$ cat src/rtl/pc_pkg.sv
`default_nettype none
// +----------------------------------------------------------------------+
// | pc_pkg : op encoding and op field width shared by the PC datapath     |
// | Revision: 1.0                                                         |
// +----------------------------------------------------------------------+
package pc_pkg;

  localparam int PC_OP_W = 3;

  localparam logic [PC_OP_W-1:0] PC_OP_SEQ  = 3'd0;
  localparam logic [PC_OP_W-1:0] PC_OP_JMP  = 3'd1;
  localparam logic [PC_OP_W-1:0] PC_OP_BR   = 3'd2;
  localparam logic [PC_OP_W-1:0] PC_OP_CALL = 3'd3;
  localparam logic [PC_OP_W-1:0] PC_OP_RET  = 3'd4;

endpackage
`default_nettype wire

$ cat src/rtl/pc_ret_stack.sv
`default_nettype none
// +----------------------------------------------------------------------+
// | pc_ret_stack : return-address LIFO with push, pop, full/empty and     |
// |                top-of-stack read                                      |
// | Revision: 1.0                                                         |
// +----------------------------------------------------------------------+
module pc_ret_stack #(
  parameter int ADDR_W = 8,
  parameter int DEPTH  = 4
) (
  input  logic              clk,
  input  logic              rst_n,
  input  logic              push,
  input  logic              pop,
  input  logic [ADDR_W-1:0] push_data,
  output logic [ADDR_W-1:0] top,
  output logic              full,
  output logic              empty
);

  localparam int IDX_W = $clog2(DEPTH);
  localparam int SP_W  = IDX_W + 1;

  logic [ADDR_W-1:0] r_mem [DEPTH];
  logic [SP_W-1:0]   r_sp;
  logic [IDX_W-1:0]  w_top_idx;
  logic [IDX_W-1:0]  w_wr_idx;

  // r_sp counts occupied entries, so the top lives one slot below it
  assign w_top_idx = IDX_W'(r_sp - SP_W'(1));
  assign w_wr_idx  = IDX_W'(r_sp);
  assign full      = (r_sp == SP_W'(DEPTH));
  assign empty     = (r_sp == '0);
  assign top       = r_mem[w_top_idx];

  always_ff @(posedge clk or negedge rst_n) begin
    if (!rst_n) begin
      r_sp <= '0;
    end else if (push && !full) begin
      r_sp <= r_sp + SP_W'(1);
    end else if (pop && !empty) begin
      r_sp <= r_sp - SP_W'(1);
    end
  end

  always_ff @(posedge clk) begin
    if (push && !full) begin
      r_mem[w_wr_idx] <= push_data;
    end
  end

endmodule
`default_nettype wire

$ cat src/rtl/pc_unit.sv
`default_nettype none
// +----------------------------------------------------------------------+
// | pc_unit : registered program counter with SEQ/JMP/BR and optional     |
// |           CALL/RET return stack (enabled by PC_CALL_STACK_EN)         |
// | Revision: 1.0                                                         |
// +----------------------------------------------------------------------+
module pc_unit
  import pc_pkg::*;
#(
  parameter int                ADDR_W      = 8,
  parameter int                OFF_W       = 8,
  parameter logic [ADDR_W-1:0] RESET_VEC   = '0,
  parameter int                STACK_DEPTH = 4
) (
  input  logic               clk,
  input  logic               rst_n,
  input  logic               stall,
  input  logic [PC_OP_W-1:0] op,
  input  logic               cond,
  input  logic [ADDR_W-1:0]  target,
  input  logic [OFF_W-1:0]   offset,
  output logic [ADDR_W-1:0]  pc,
  output logic [ADDR_W-1:0]  pc_plus1,
  output logic               redirect,
  output logic               stack_ovf,
  output logic               stack_unf
);

  logic [ADDR_W-1:0]       r_pc;
  logic                    r_redirect;
  logic [ADDR_W-1:0]       w_pc_plus1;
  logic [ADDR_W-1:0]       w_next_pc;
  logic [ADDR_W-1:0]       w_br_target;
  logic signed [OFF_W-1:0] w_offset_s;
  logic                    w_redirect;

  assign w_offset_s  = offset;
  assign w_pc_plus1  = r_pc + ADDR_W'(1);
  // size cast of a signed operand sign-extends the offset to ADDR_W
  assign w_br_target = r_pc + ADDR_W'(w_offset_s);

`ifdef PC_CALL_STACK_EN
  logic              w_push;
  logic              w_pop;
  logic              w_ovf_set;
  logic              w_unf_set;
  logic [ADDR_W-1:0] w_stack_top;
  logic              w_stack_full;
  logic              w_stack_empty;
  logic              r_stack_ovf;
  logic              r_stack_unf;

  pc_ret_stack #(
    .ADDR_W (ADDR_W),
    .DEPTH  (STACK_DEPTH)
  ) u_ret_stack (
    .clk       (clk),
    .rst_n     (rst_n),
    .push      (w_push & ~stall),
    .pop       (w_pop & ~stall),
    .push_data (w_pc_plus1),
    .top       (w_stack_top),
    .full      (w_stack_full),
    .empty     (w_stack_empty)
  );
`endif

  always_comb begin
    w_next_pc  = w_pc_plus1;
    w_redirect = 1'b0;
`ifdef PC_CALL_STACK_EN
    w_push     = 1'b0;
    w_pop      = 1'b0;
    w_ovf_set  = 1'b0;
    w_unf_set  = 1'b0;
`endif
    case (op)
      PC_OP_JMP: begin
        w_next_pc  = target;
        w_redirect = 1'b1;
      end
      PC_OP_BR: begin
        if (cond) begin
          w_next_pc  = w_br_target;
          w_redirect = 1'b1;
        end
      end
      PC_OP_CALL: begin
        w_next_pc  = target;
        w_redirect = 1'b1;
`ifdef PC_CALL_STACK_EN
        // a full stack drops the return address but the jump still happens
        w_push     = ~w_stack_full;
        w_ovf_set  = w_stack_full;
`endif
      end
      PC_OP_RET: begin
`ifdef PC_CALL_STACK_EN
        if (w_stack_empty) begin
          w_unf_set = 1'b1;
        end else begin
          w_pop      = 1'b1;
          w_next_pc  = w_stack_top;
          w_redirect = 1'b1;
        end
`endif
      end
      default: ;
    endcase
  end

  always_ff @(posedge clk or negedge rst_n) begin
    if (!rst_n) begin
      r_pc       <= RESET_VEC;
      r_redirect <= 1'b0;
    end else begin
      r_redirect <= w_redirect & ~stall;
      if (!stall) begin
        r_pc <= w_next_pc;
      end
    end
  end

`ifdef PC_CALL_STACK_EN
  always_ff @(posedge clk or negedge rst_n) begin
    if (!rst_n) begin
      r_stack_ovf <= 1'b0;
      r_stack_unf <= 1'b0;
    end else if (!stall) begin
      r_stack_ovf <= r_stack_ovf | w_ovf_set;
      r_stack_unf <= r_stack_unf | w_unf_set;
    end
  end

  assign stack_ovf = r_stack_ovf;
  assign stack_unf = r_stack_unf;
`else
  assign stack_ovf = 1'b0;
  assign stack_unf = 1'b0;
`endif

  assign pc       = r_pc;
  assign pc_plus1 = w_pc_plus1;
  assign redirect = r_redirect;

endmodule
`default_nettype wire

$ cat config.mk
export PLATFORM = asap7
export DESIGN_NAME = pc_unit
export DESIGN_NICKNAME = d
export VERILOG_FILES = /design/src/rtl/pc_pkg.sv /design/src/rtl/pc_ret_stack.sv /design/src/rtl/pc_unit.sv
export SDC_FILE = /design/constraint.sdc
export NUM_CORES = 1
export LEC_CHECK = 0
export BUFFER_PORTS_ARGS = -buffer_cell BUFx2_ASAP7_75t_R
export CAP_MARGIN = 0
export CELL_PAD_IN_SITES_DETAIL_PLACEMENT = 0
export CELL_PAD_IN_SITES_GLOBAL_PLACEMENT = 1
export CORE_MARGIN = 2
export CORE_UTILIZATION = 39
export CORNER = TC
export DETAILED_ROUTE_END_ITERATION = 10
export GPL_ROUTABILITY_DRIVEN = 0
export PLACE_DENSITY = 0.85
export SYNTH_ARGS = -nofsm -noshare
export SYNTH_HDL_FRONTEND = slang
export SYNTH_HIERARCHICAL = 1
export SYNTH_MINIMUM_KEEP_SIZE = 0
export SYNTH_SLANG_ARGS = --single-unit
$ cat constraint.sdc
# times in ps, capacitances in fF
create_clock -name clk -period 370 [get_ports clk]
set_input_delay 55.5 -clock clk [delete_from_list [all_inputs] [get_ports clk]]
set_output_delay 55.5 -clock clk [all_outputs]
set_load 0.5 [all_outputs]
# [Word-level counts from Yosys, hierarchy flattened]
# Cells that the tools add are included.
# W data, S select, Z words.
[word_totals] register_bits=9 in_bits=23 out_inout_bits=19 word_cells=14
[classes] addsub=2 n_eq_ne=3 mux=4 bitwise_logic=2 reduce_logical=1
[ops] op="$pmux W8 S2" count=1
[ops] op="$add A8 B1 Y8 const B" count=1
[ops] op="$add A8 B8 Y8" count=1
[ops] op="$mux W8" count=1
[ops] op="$eq A3 B2 Y1 const B" count=2
[ops] op="$eq A3 B1 Y1 const B" count=1
[ops] op="$pmux W1 S2" count=1
[ops] op="$reduce_or A2 Y1" count=1
[ops] op="$and A1 B1 Y1" count=1
[ops] op="$mux W1" count=1
[ops] op="$not A1 Y1" count=1

# [Longest topological paths before layout]
# Gate-level depths: netlist of run 1.
[logic_depth] word_depth=4 ltp_mapped=9 mapped_depth_nobuf=9

# [Worst setup path before layout of run 1]
# Ideal clock, no wire load.
[synth_path] path_kind="register -> register" startpoint="register r_pc[0] (netlist: pc[0])" endpoint="register r_pc[6] (netlist: pc[6])" setup_ps=8.7 t_arrival_ps=301.5 required_ps=361.3 setup_slack_ps=59.8 stages_incl_launch_ff=10 path_buffers=0 period_less_slack_ps=310.2 path_cell_list="DFFASRHQNx1 > INVx1 > AND2x2 > FAx1 > INVx1 > MAJx2 > AO221x1 > AND3x1 > OR3x1 > AO221x1"
[synth_via] elab_chain_cells=3 word_cells_on_any_way=4 cone_classes="add/sub (2); mux (2)"
[synth_rtl] item="from (decl)" line_no="pc_unit.sv:29" source="logic [ADDR_W-1:0] r_pc;"
[synth_rtl] item="from (signal assigned)" line_no="pc_unit.sv:119" source="r_pc <= w_next_pc;"
[synth_rtl] item="$add A8 B1 Y8 or $add A8 B8 Y8 (tied branches)" line_no="pc_unit.sv:38, pc_unit.sv:40"
[synth_rtl] item="$mux W8" line_no="pc_unit.sv:83" source="if (cond) begin"
[synth_rtl] item="$pmux W8 S2 (*)" line_no="pc_unit.sv:77" source="case (op)"
# Mark *: on every way between the ends. The rest lies on a longest branch, timed or not.
# A chain may end at the register's enable or synchronous reset.

# [Final worst setup path of run 1]
# Ends and elaborated chain as after synthesis.

==> metrics.md, run 1 <==
| Metric | Value |
|---|---|
| # DRC | `0` |
| Post-Synthesis Cells | `roughly 130` |
| Top_reg_cell synth | `DFFASRHQNx1` |
| Leakage | `13.7 nW` |
| GRT Total Usage | `about 5.0%` |
| Cell with the most instances after synthesis | `INVx1` |
| DR pass1 iterations | `5` |
| Die Span Y | `a little over 10 um` |
| Status | `complete, no violations` |
| CTS tree | `built` |
| Startpoint Class | `register` |
| First-pass GRT wire length | `709 um` |
| Clk buf depth | `2` |
| CP Max Fanout | `7` |
| Area growth, synth to finish | `29.3%` |
| Yosys reg bits | `9` |
| Setup TNS | `0 ps` |
| Fmax | `2990 MHz` |
| Critical Path RT | `404 ps` |
| Max_slew headroom | `80.1%` |
| Setup Viol. Count Final | `0` |
| Antenna Cells | `0` |
| Row cnt | `23` |
| Via count | `about 1500` |
| Seq/Total Area, Yosys | `21.4%` |
| Detail Route Antenna Nets | `0` |
| Largest net degree at the start of global routing | `15` |
| Initial Util | `between 40% and 50%` |
| Post-Route Skew | `2.83 ps` |
| Fraction of registers with async set/reset | `100%` |
| Critical path class | `reg -> reg` |
| Tot Pwr | `0.190 mW` |
| Synth area leaders | `DFFASRHQNx1 (21%), XNOR2x2 (8.1%), AO221x1 (6.4%)` |
| Crit end category | `register` |
| Yosys cell types | `30` |
| CP arrival | `368 ps` |
| Worst-path clk slew | `about 21 ps` |
| Final Hold Fails | `0` |
| NumNets Final | `206` |
| Synth warn | `32` |
| Synth Cell Area | `15.9 sq um` |
| Port bufs | `39` |
| Synth top area share | `21.4%` |
| Vias in the first global route | `1366` |
| Slew Viols, Final | `0` |
| GR Overflow Total | `0` |
| Insertion delay to the later sink of the worst-skew pair | `roughly 40 ps` |
| Core area | `approximately 39 sq um` |
| WL/cell | `1.96 um` |
| Die X | `between 10 and 15 um` |
| Area leader, netlist | `DFFASRHQNx1` |
| RSZ-0062 raised after global routing | `false` |
| Most frequent cells after synthesis | `INVx1 (21), AND2x2 (9), DFFASRHQNx1 (9)` |
| Clk sinks | `9` |
| Hold crit path type | `in -> async` |
| Minimum clock period | `334 ps` |
| Worst Max-Slew Pin Slew | `63.8 ps` |
| DP HPWL | `373 um` |
| Final WL | `444 um` |
| Setup repair bufs after CTS | `0` |
| Period utilisation layout | `between 90% and 100%` |
| Reg2reg path depth | `9` |
| Die area | `108 sq um` |
| Post-cts sizing count | `0` |
| I/O pins | `42` |
| Via density | `6.48` |
| Power per cell area | `9250 mW/mm^2` |
| Max VDD drop | `2.28 mV` |
| CTS Buf Count | `3` |
| H-tree depth | `1` |
| Clk root buf | `BUFx2` |
| 1st-iter DRT viols | `41` |
| Syn Area/Cell | `0.121 sq um` |
| Cts hold-fix bufs | `0` |
| Max Cap Viol | `0` |
| Layout cell share with drive strength beyond 1 | `51.9%` |
per-stage QoR:
stage	instance area [sq um]	utilization (%)	setup slack, ps	hold WS, ps	std cells
2_1_floorplan	16.3	-	59.8	34.3	141
3_5_place_dp	20.3	51.7	42.4	58.1	223
6_report	20.6	52.5	35.8	9.97	227
3_3_place_gp	20.3	51.7	47.9	58.3	223
4_1_cts	20.6	52.5	35.6	10.7	227
5_1_grt	20.6	52.5	20.6	8.99	227
critical path, cell delays in order (launching register included):
cell         delay (ps)
DFFASRHQNx1          81
INVx1                25
AND2x2               29
FAx1                 29
INVx1                19
MAJx2                34
AO221x1              35
AND3x1               19
OR3x1                28
AO221x1              29
flip-flops by register name, summed over array words and instances, names as in the netlist:
| signal | flops |
|---|---|
| pc | 8 |
| redirect | 1 |
worst paths after layout:
kind | endpoint | slack (ps) | startpoint
setup / recovery | pc[6] | 36 | pc[0]
hold / removal | redirect | 10 | rst_n
setup reg to reg | pc[6] | 36 | pc[0]
hold reg to reg | pc[1] | 92 | pc[1]
max in group asynchronous | pc[5] | 344 | rst_n
min in group clk | redirect | 52 | stall
cells by family after synthesis:
family / count (synthesis) / synth area share [%]
compound gates: 38 / 28.8
buf+inv: 25 / 7.60
xor+xnor: 14 / 14.1
flops: 9 / 21.4
simple gates: 38 / 22.2
fa+ha+maj: 6 / 5.40
other cells: 2 / 0.549
final cells by class:
class | instances | area, sq um
inverter | 21 | 0.919
timing repair buffer | 40 | 2.93
sequential | 9 | 3.41
fill | 233 | 18.6
clock buffer | 4 | 0.292
tap | 46 | 1.34
tie | 11 | 0.481
multi-input combinational | 96 | 11.2
report_power, final:
group	total [mW]	switching (mW)	internal (mW)	leakage (nW)
logic	0.124	0.0518	0.0724	11.8
registers	0.0444	0.0108	0.0336	1.60
clock network	0.0218	0.0109	0.0109	0.273
routing by layer:
| metal | vias to the layer above | global-route usage [%] | wire length (um) |
|---|---|---|---|
| M7 | - | 0 | 0 |
| M6 | 0 | 0 | 0 |
| M5 | 0 | 1.71 | 16 |
| M4 | 24 | 2.29 | 57 |
| M3 | 104 | 9.67 | 217 |
| M2 | 798 | 10.6 | 152 |
| M1 | 545 | - | - |
layout by cell type (no fill, tap or decap), types with 2 or more instances in the layout:
master / n
BUFx2: 43
INVx1: 21
AND2x2: 9
DFFASRHQNx1: 9
TIEHIx1: 9
XNOR2x2: 8
AO21x1: 7
OA21x2: 7
AO221x1: 7
XOR2x2: 6
OA211x2: 6
OR3x1: 5
OR2x2: 5
AND3x1: 5
NAND2x1: 5
MAJx2: 5
NOR2x1: 4
OAI21x1: 3
OR4x1: 2
OA22x2: 2
AO22x1: 2
TIELOx1: 2
Power figures use the tool's default switching activity.
==> run 2: changes to the inputs <==
REMOVE_ABC_BUFFERS = 1   (was unset)
==> run 2 against run 1 <==
Net effect: hold slack better by 0.66 ps; power grew 0.16%; cell area unchanged; die area is the same; largest cell class unchanged; non-clock buffer count did not move; sequential share of layout area did not move; setup slack worse by 1.1 ps.
==> metrics.md, run 2 (synthesis results as in run 1) <==
| Metric | Value |
|---|---|
| I/O pins | `42 (unchanged)` |
| Initial Util | `40.6% (unchanged)` |
| Insertion delay to the later sink of the worst-skew pair | `39 ps (about the same)` |
| Fin Hold WS | `10.6 ps (+0.659 ps)` |
| GR Overflow Total | `0 (unchanged)` |
| Vias in the first global route | `1354 (-0.88%)` |
| Layout cell share with drive strength beyond 1 | `51.9% (unchanged)` |
| Max VDD drop | `2.20 mV (-3.6%)` |
| GRT Total Usage | `4.75% (-0.25 points)` |
| Core area | `39.2 sq um (unchanged)` |
| Via count | `1413 (-3.9%)` |
| Setup repair bufs after CTS | `0 (unchanged)` |
| H-tree depth | `1 (unchanged)` |
| CTS tree | `built` |
| RSZ-0062 raised after global routing | `false` |
| Commonest cells after routing, fill and taps aside | `BUFx2 (43), INVx1 (21), AND2x2 (9), DFFASRHQNx1 (9), TIEHIx1 (9)` |
| Clk buf depth | `2 (unchanged)` |
| CTS Buf Count | `3 (unchanged)` |
| Max reg flops | `8 (unchanged)` |
| Clk sinks | `9 (unchanged)` |
| Status | `complete, no violations` |
| Die X | `10.4 um (unchanged)` |
| Hold crit path type | `in -> async` |
| CP Max Fanout | `7 (unchanged)` |
| Finished Cell Area | `20.6 sq um (unchanged)` |
| Clk root buf | `BUFx2` |
| # DRC | `0 (unchanged)` |
| M2 wire length | `152 um (unchanged)` |
| First-pass GRT wire length | `677 um (-4.5%)` |
| Via density | `6.22 (-3.9%)` |
| Post-Route Skew | `2.28 ps (-0.547 ps)` |
| Max Cap Viol | `0 (unchanged)` |
| Post-place setup slack | `42.6 ps (+0.254 ps)` |
| Startpoint Class | `register` |
| NumNets Final | `206 (unchanged)` |
| Setup Viol. Count Final | `0 (unchanged)` |
| CP arrival | `280 ps (-88 ps)` |
| Tot Pwr | `0.191 mW (+0.16%)` |
| Detail Route Antenna Nets | `0 (unchanged)` |
| Post-cts sizing count | `0 (unchanged)` |
| 1st-iter DRT viols | `49 (+20%)` |
| Worst-path clk slew | `20 ps (about the same)` |
| Largest net degree at the start of global routing | `15 (unchanged)` |
| Port bufs | `39 (unchanged)` |
| Area after DPL | `20.3 sq um (unchanged)` |
| Fmax | `2980 MHz (-0.32%)` |
| Setup ws final | `34.8 ps (-1.06 ps)` |
| Final Hold Fails | `0 (unchanged)` |
| Minimum clock period | `335 ps (+1.06 ps)` |
| DR pass1 iterations | `3 (-2)` |
| Setup TNS | `0 ps (unchanged)` |
| Critical Path RT | `315 ps (-89 ps)` |
| WL/cell | `1.89 um (-3.2%)` |
| Leakage | `13.7 nW (unchanged)` |
| Power per cell area | `9260 mW/mm^2 (+0.16%)` |
| Final WL | `430 um (-3.2%)` |
| Cts hold-fix bufs | `0 (unchanged)` |
| DP HPWL | `366 um (-1.8%)` |
| Slew Viols, Final | `0 (unchanged)` |
| Commonest non-fill, non-tap cell in the layout | `BUFx2` |
| Area growth, synth to finish | `29.3% (unchanged)` |
| Max_slew headroom | `80.4% (+0.37 points)` |
| Worst Max-Slew Pin Slew | `62.6 ps (-1.19 ps)` |
| Crit end category | `output port` |
| Critical path class | `reg -> out` |
| Die Span Y | `10.4 um (unchanged)` |
| WL M3 | `203 um (-6.5%)` |
| Antenna Cells | `0 (unchanged)` |
| Row cnt | `23 (unchanged)` |
| Period utilisation layout | `90.6% (+0.29 points)` |
| Die area | `108 sq um (unchanged)` |
| M4 wire length | `48 um (-16%)` |
run 2: metal layers:
layer | track usage (%) | share of wire (%) | up-vias
M5 | 2.09 | 5.6 | 0
M7 | 0 | 0 | -
M4 | 1.70 | 11 | 26
M6 | 0 | 0 | 0
M1 | - | - | 545
M3 | 9.30 | 47 | 100
M2 | 9.95 | 35 | 742
run 2: final cells by class:
type | count | area (sq um)
fillers | 235 | 18.6
multi-input cells | 96 | 11.2
flip-flops and latches | 9 | 3.41
repair buffers | 40 | 2.93
well taps | 46 | 1.34
inverters | 21 | 0.919
tie cells | 11 | 0.481
clock buffers | 4 | 0.292
run 2: power breakdown:
part	switching (mW)	internal, mW
clock network	0.0110	0.0109
logic	0.0520	0.0724
registers	0.0107	0.0336
total	0.0737	0.117
run 2: through the flow:
stage                     cells  util, %
after floorplan             137        -
after detailed placement    223     51.7
after global placement      223     51.7
after global routing        227     52.5
after CTS                   227     52.5
final                       227     52.5
run 2: worst paths after layout:
check                           start           to  slack [ps]  cells past startpoint
worst min-delay path            rst_n        pc[1]          11                      1
max in group asynchronous       rst_n        pc[5]         343                      1
worst max-delay path            pc[1]  pc_plus1[6]          35                      5
worst min register to register  pc[1]        pc[1]          91                      2
min in group clk                stall     redirect          49                      2
worst max register to register  pc[0]        pc[6]          38                      9
run 2: critical path, stage by stage (launching register included):
cell,delay [ps]
DFFASRHQNx1,84
OR4x1,61
OR2x2,34
OAI21x1,14
AND2x2,27
BUFx2,19
==> run 3: changes to the inputs <==
PLACE_DENSITY = unset   (was 0.85)
PLACE_DENSITY_LB_ADDON = 0.3   (was unset)
==> run 3 against run 2 <==
Net effect: cell area unchanged; flip-flop and latch count unchanged; die area unchanged; combinational power about the same; clock power about the same; first-iteration DRC count decreased by 16%; global-route usage increased by 0.16 points; final cell count unchanged; register-to-register slack about the same; sequential power about the same; critical path type unchanged; critical endpoint unchanged; largest power group unchanged.
==> metrics.md, run 3 (synthesis results as in run 1) <==
| Metric | Value |
|---|---|
| Row cnt | `23 (unchanged)` |
| Post-Route Skew | `2.13 ps (-0.147 ps)` |
| CTS tree | `built` |
| Pint | `0.117 mW (about the same)` |
| Die X | `10.4 um (unchanged)` |
| Setup repair bufs after CTS | `0 (unchanged)` |
| Startpoint Class | `register` |
| Largest net degree at the start of global routing | `15 (unchanged)` |
| Tot Pwr | `0.190 mW (-0.12%)` |
| GR Overflow Total | `0 (unchanged)` |
| Max VDD drop | `2.25 mV (+2.6%)` |
| Via count | `1438 (+1.8%)` |
| Antenna Cells | `0 (unchanged)` |
| Commonest cells after routing, fill and taps aside | `BUFx2 (43), INVx1 (21), AND2x2 (9), DFFASRHQNx1 (9), TIEHIx1 (9)` |
| Initial Util | `40.6% (unchanged)` |
| Via density | `6.33 (+1.8%)` |
| Fmax | `2990 MHz (+0.11%)` |
| CTS Buf Count | `3 (unchanged)` |
| Minimum clock period | `335 ps (-0.359 ps)` |
| First-pass GRT wire length | `697 um (+3.0%)` |
| WL M3 | `207 um (+2.0%)` |
| # fillers | `231 (-1.7%)` |
| Insertion delay to the later sink of the worst-skew pair | `40 ps (about the same)` |
| Die Span Y | `10.4 um (unchanged)` |
| CP cell instances | `OR4x1, OR2x2, OAI21x1, AND2x2, BUFx2` |
| Sw power | `0.0735 mW (-0.28%)` |
| Commonest non-fill, non-tap cell in the layout | `BUFx2` |
| WL/cell | `1.93 um (+1.9%)` |
| H-tree depth | `1 (unchanged)` |
| Clk root buf | `BUFx2` |
| Switching share of power | `38.6% (-0.061 points)` |
| Combinational power share | `65.0% (-0.3 points)` |
| 1st-iter DRT viols | `41 (-16%)` |
| DP HPWL | `365 um (-0.25%)` |
| Clock power share | `11.6% (about the same)` |
| M2 wire length | `158 um (+3.9%)` |
| Port bufs | `39 (unchanged)` |
| Slew Viols, Final | `0 (unchanged)` |
| CP delay by family, top | `simple AND/OR/NAND/NOR gates` |
| Vias in the first global route | `1413 (+4.4%)` |
| Area after DPL | `20.3 sq um (unchanged)` |
| Max_slew headroom | `80.1% (-0.38 points)` |
| Period utilisation layout | `90.5% (-0.097 points)` |
| Largest stage delay on the critical path | `84 ps (about the same)` |
| Max Cap Viol | `0 (unchanged)` |
| Leakage | `13.7 nW (unchanged)` |
| M4 wire length | `46 um (-4.2%)` |
| Layout cell share with drive strength beyond 1 | `51.9% (unchanged)` |
| Non-Filler Instances | `227 (unchanged)` |
| Final Hold Fails | `0 (unchanged)` |
| Reg-to-reg startpoint | `pc[0]` |
| Worst Max-Slew Pin Slew | `63.8 ps (+1.21 ps)` |
| Max reg flops | `8 (unchanged)` |
| Setup slack, reg-to-reg | `36 ps (about the same)` |
| CP arrival | `279 ps (about the same)` |
| CP bufs+invs | `1 (unchanged)` |
| Clk buf depth | `2 (unchanged)` |
| I/O pins | `42 (unchanged)` |
| GRT Total Usage | `4.91% (+0.16 points)` |
| Die area | `108 sq um (unchanged)` |
| Worst-path clk slew | `20 ps (about the same)` |
| NumNets Final | `206 (unchanged)` |
| Worst path slowest cell | `DFFASRHQNx1` |
| Detail Route Antenna Nets | `0 (unchanged)` |
| CP Max Fanout | `7 (unchanged)` |
| Final WL | `438 um (+1.9%)` |
| # DRC | `0 (unchanged)` |
| Setup TNS | `0 ps (unchanged)` |
| Power per cell area | `9250 mW/mm^2 (-0.12%)` |
| Setup Viol. Count Final | `0 (unchanged)` |
| Sequential share of power | `23.4% (+0.2 points)` |
| Critical path class | `reg -> out` |
| DR pass1 iterations | `2 (-1)` |
| Post-cts sizing count | `0 (unchanged)` |
| Worst R2R End | `pc[6]` |
| Reg2reg path depth | `9 (unchanged)` |
| RSZ-0062 raised after global routing | `false` |
| Crit end category | `output port` |
| Cts hold-fix bufs | `0 (unchanged)` |
| Core area | `39.2 sq um (unchanged)` |
| Status | `complete, no violations` |
| Critical Path RT | `315 ps (about the same)` |
| Clk sinks | `9 (unchanged)` |
| Hold crit path type | `in -> async` |
| Area growth, synth to finish | `29.3% (unchanged)` |
| Finished Cell Area | `20.6 sq um (unchanged)` |
| # placed instances | `223 (unchanged)` |
[run 3: cell counts in the layout (fill, tap and decap cells not counted)]
Identical to the previous run, type by type.
[run 3: final cells by class]
type                       instances  area, sq um  area share, %
tap                               46         1.34           6.52
clock buffer                       4        0.292           1.42
inverter                          21        0.919           4.46
multi-input combinational         96         11.2           54.5
tie                               11        0.481           2.34
timing repair buffer              40         2.93           14.2
sequential                         9         3.41           16.6
[run 3: worst register-to-register path, stage by stage (launching register included)]
cell,delay [ps]
DFFASRHQNx1,81
INVx1,27
AND2x2,29
FAx1,29
INVx1,18
MAJx2,34
AO221x1,35
AND3x1,19
OR3x1,28
AO221x1,29
[run 3: worst max path at each step]
stage,cells past startpoint,slack (ps),endpoint,from
CTS,5,36,pc_plus1[6],pc[1]
detailed placement,9,44,pc[6],pc[0]
floorplan,9,60,pc[6],pc[0]
finish,5,35,pc_plus1[6],pc[1]
global route,5,28,pc_plus1[6],pc[1]
global placement,9,49,pc[6],pc[0]
[run 3: metrics by stage]
step           setup WS [ps]  util, %  hold WS (ps)
5_1_grt                 28.4     52.5          10.8
4_1_cts                 36.3     52.5          11.0
3_3_place_gp            48.5     51.7          58.3
2_1_floorplan           59.9        -          34.3
3_5_place_dp            43.8     51.7          58.8
6_report                35.1     52.5          10.9
[run 3: metal layers]
layer / share of wire [%] / track usage [%] / up-vias
M3: 47 / 9.73 / 119
M2: 36 / 9.96 / 748
M4: 11 / 1.77 / 26
M7: 0 / 0 / -
M6: 0 / 0 / 0
M1: - / - / 545
M5: 5.9 / 2.39 / 0
[run 3: power groups by stage]
stage | combinational [mW] | clock [mW] | sequential, mW
after CTS | 0.125 | 0.0220 | 0.0444
after floorplan | 0.0905 | 0 | 0.0441
final | 0.124 | 0.0221 | 0.0446
after detailed placement | 0.124 | 0 | 0.0451
after global routing | 0.130 | 0.0230 | 0.0450
after global placement | 0.124 | 0 | 0.0448
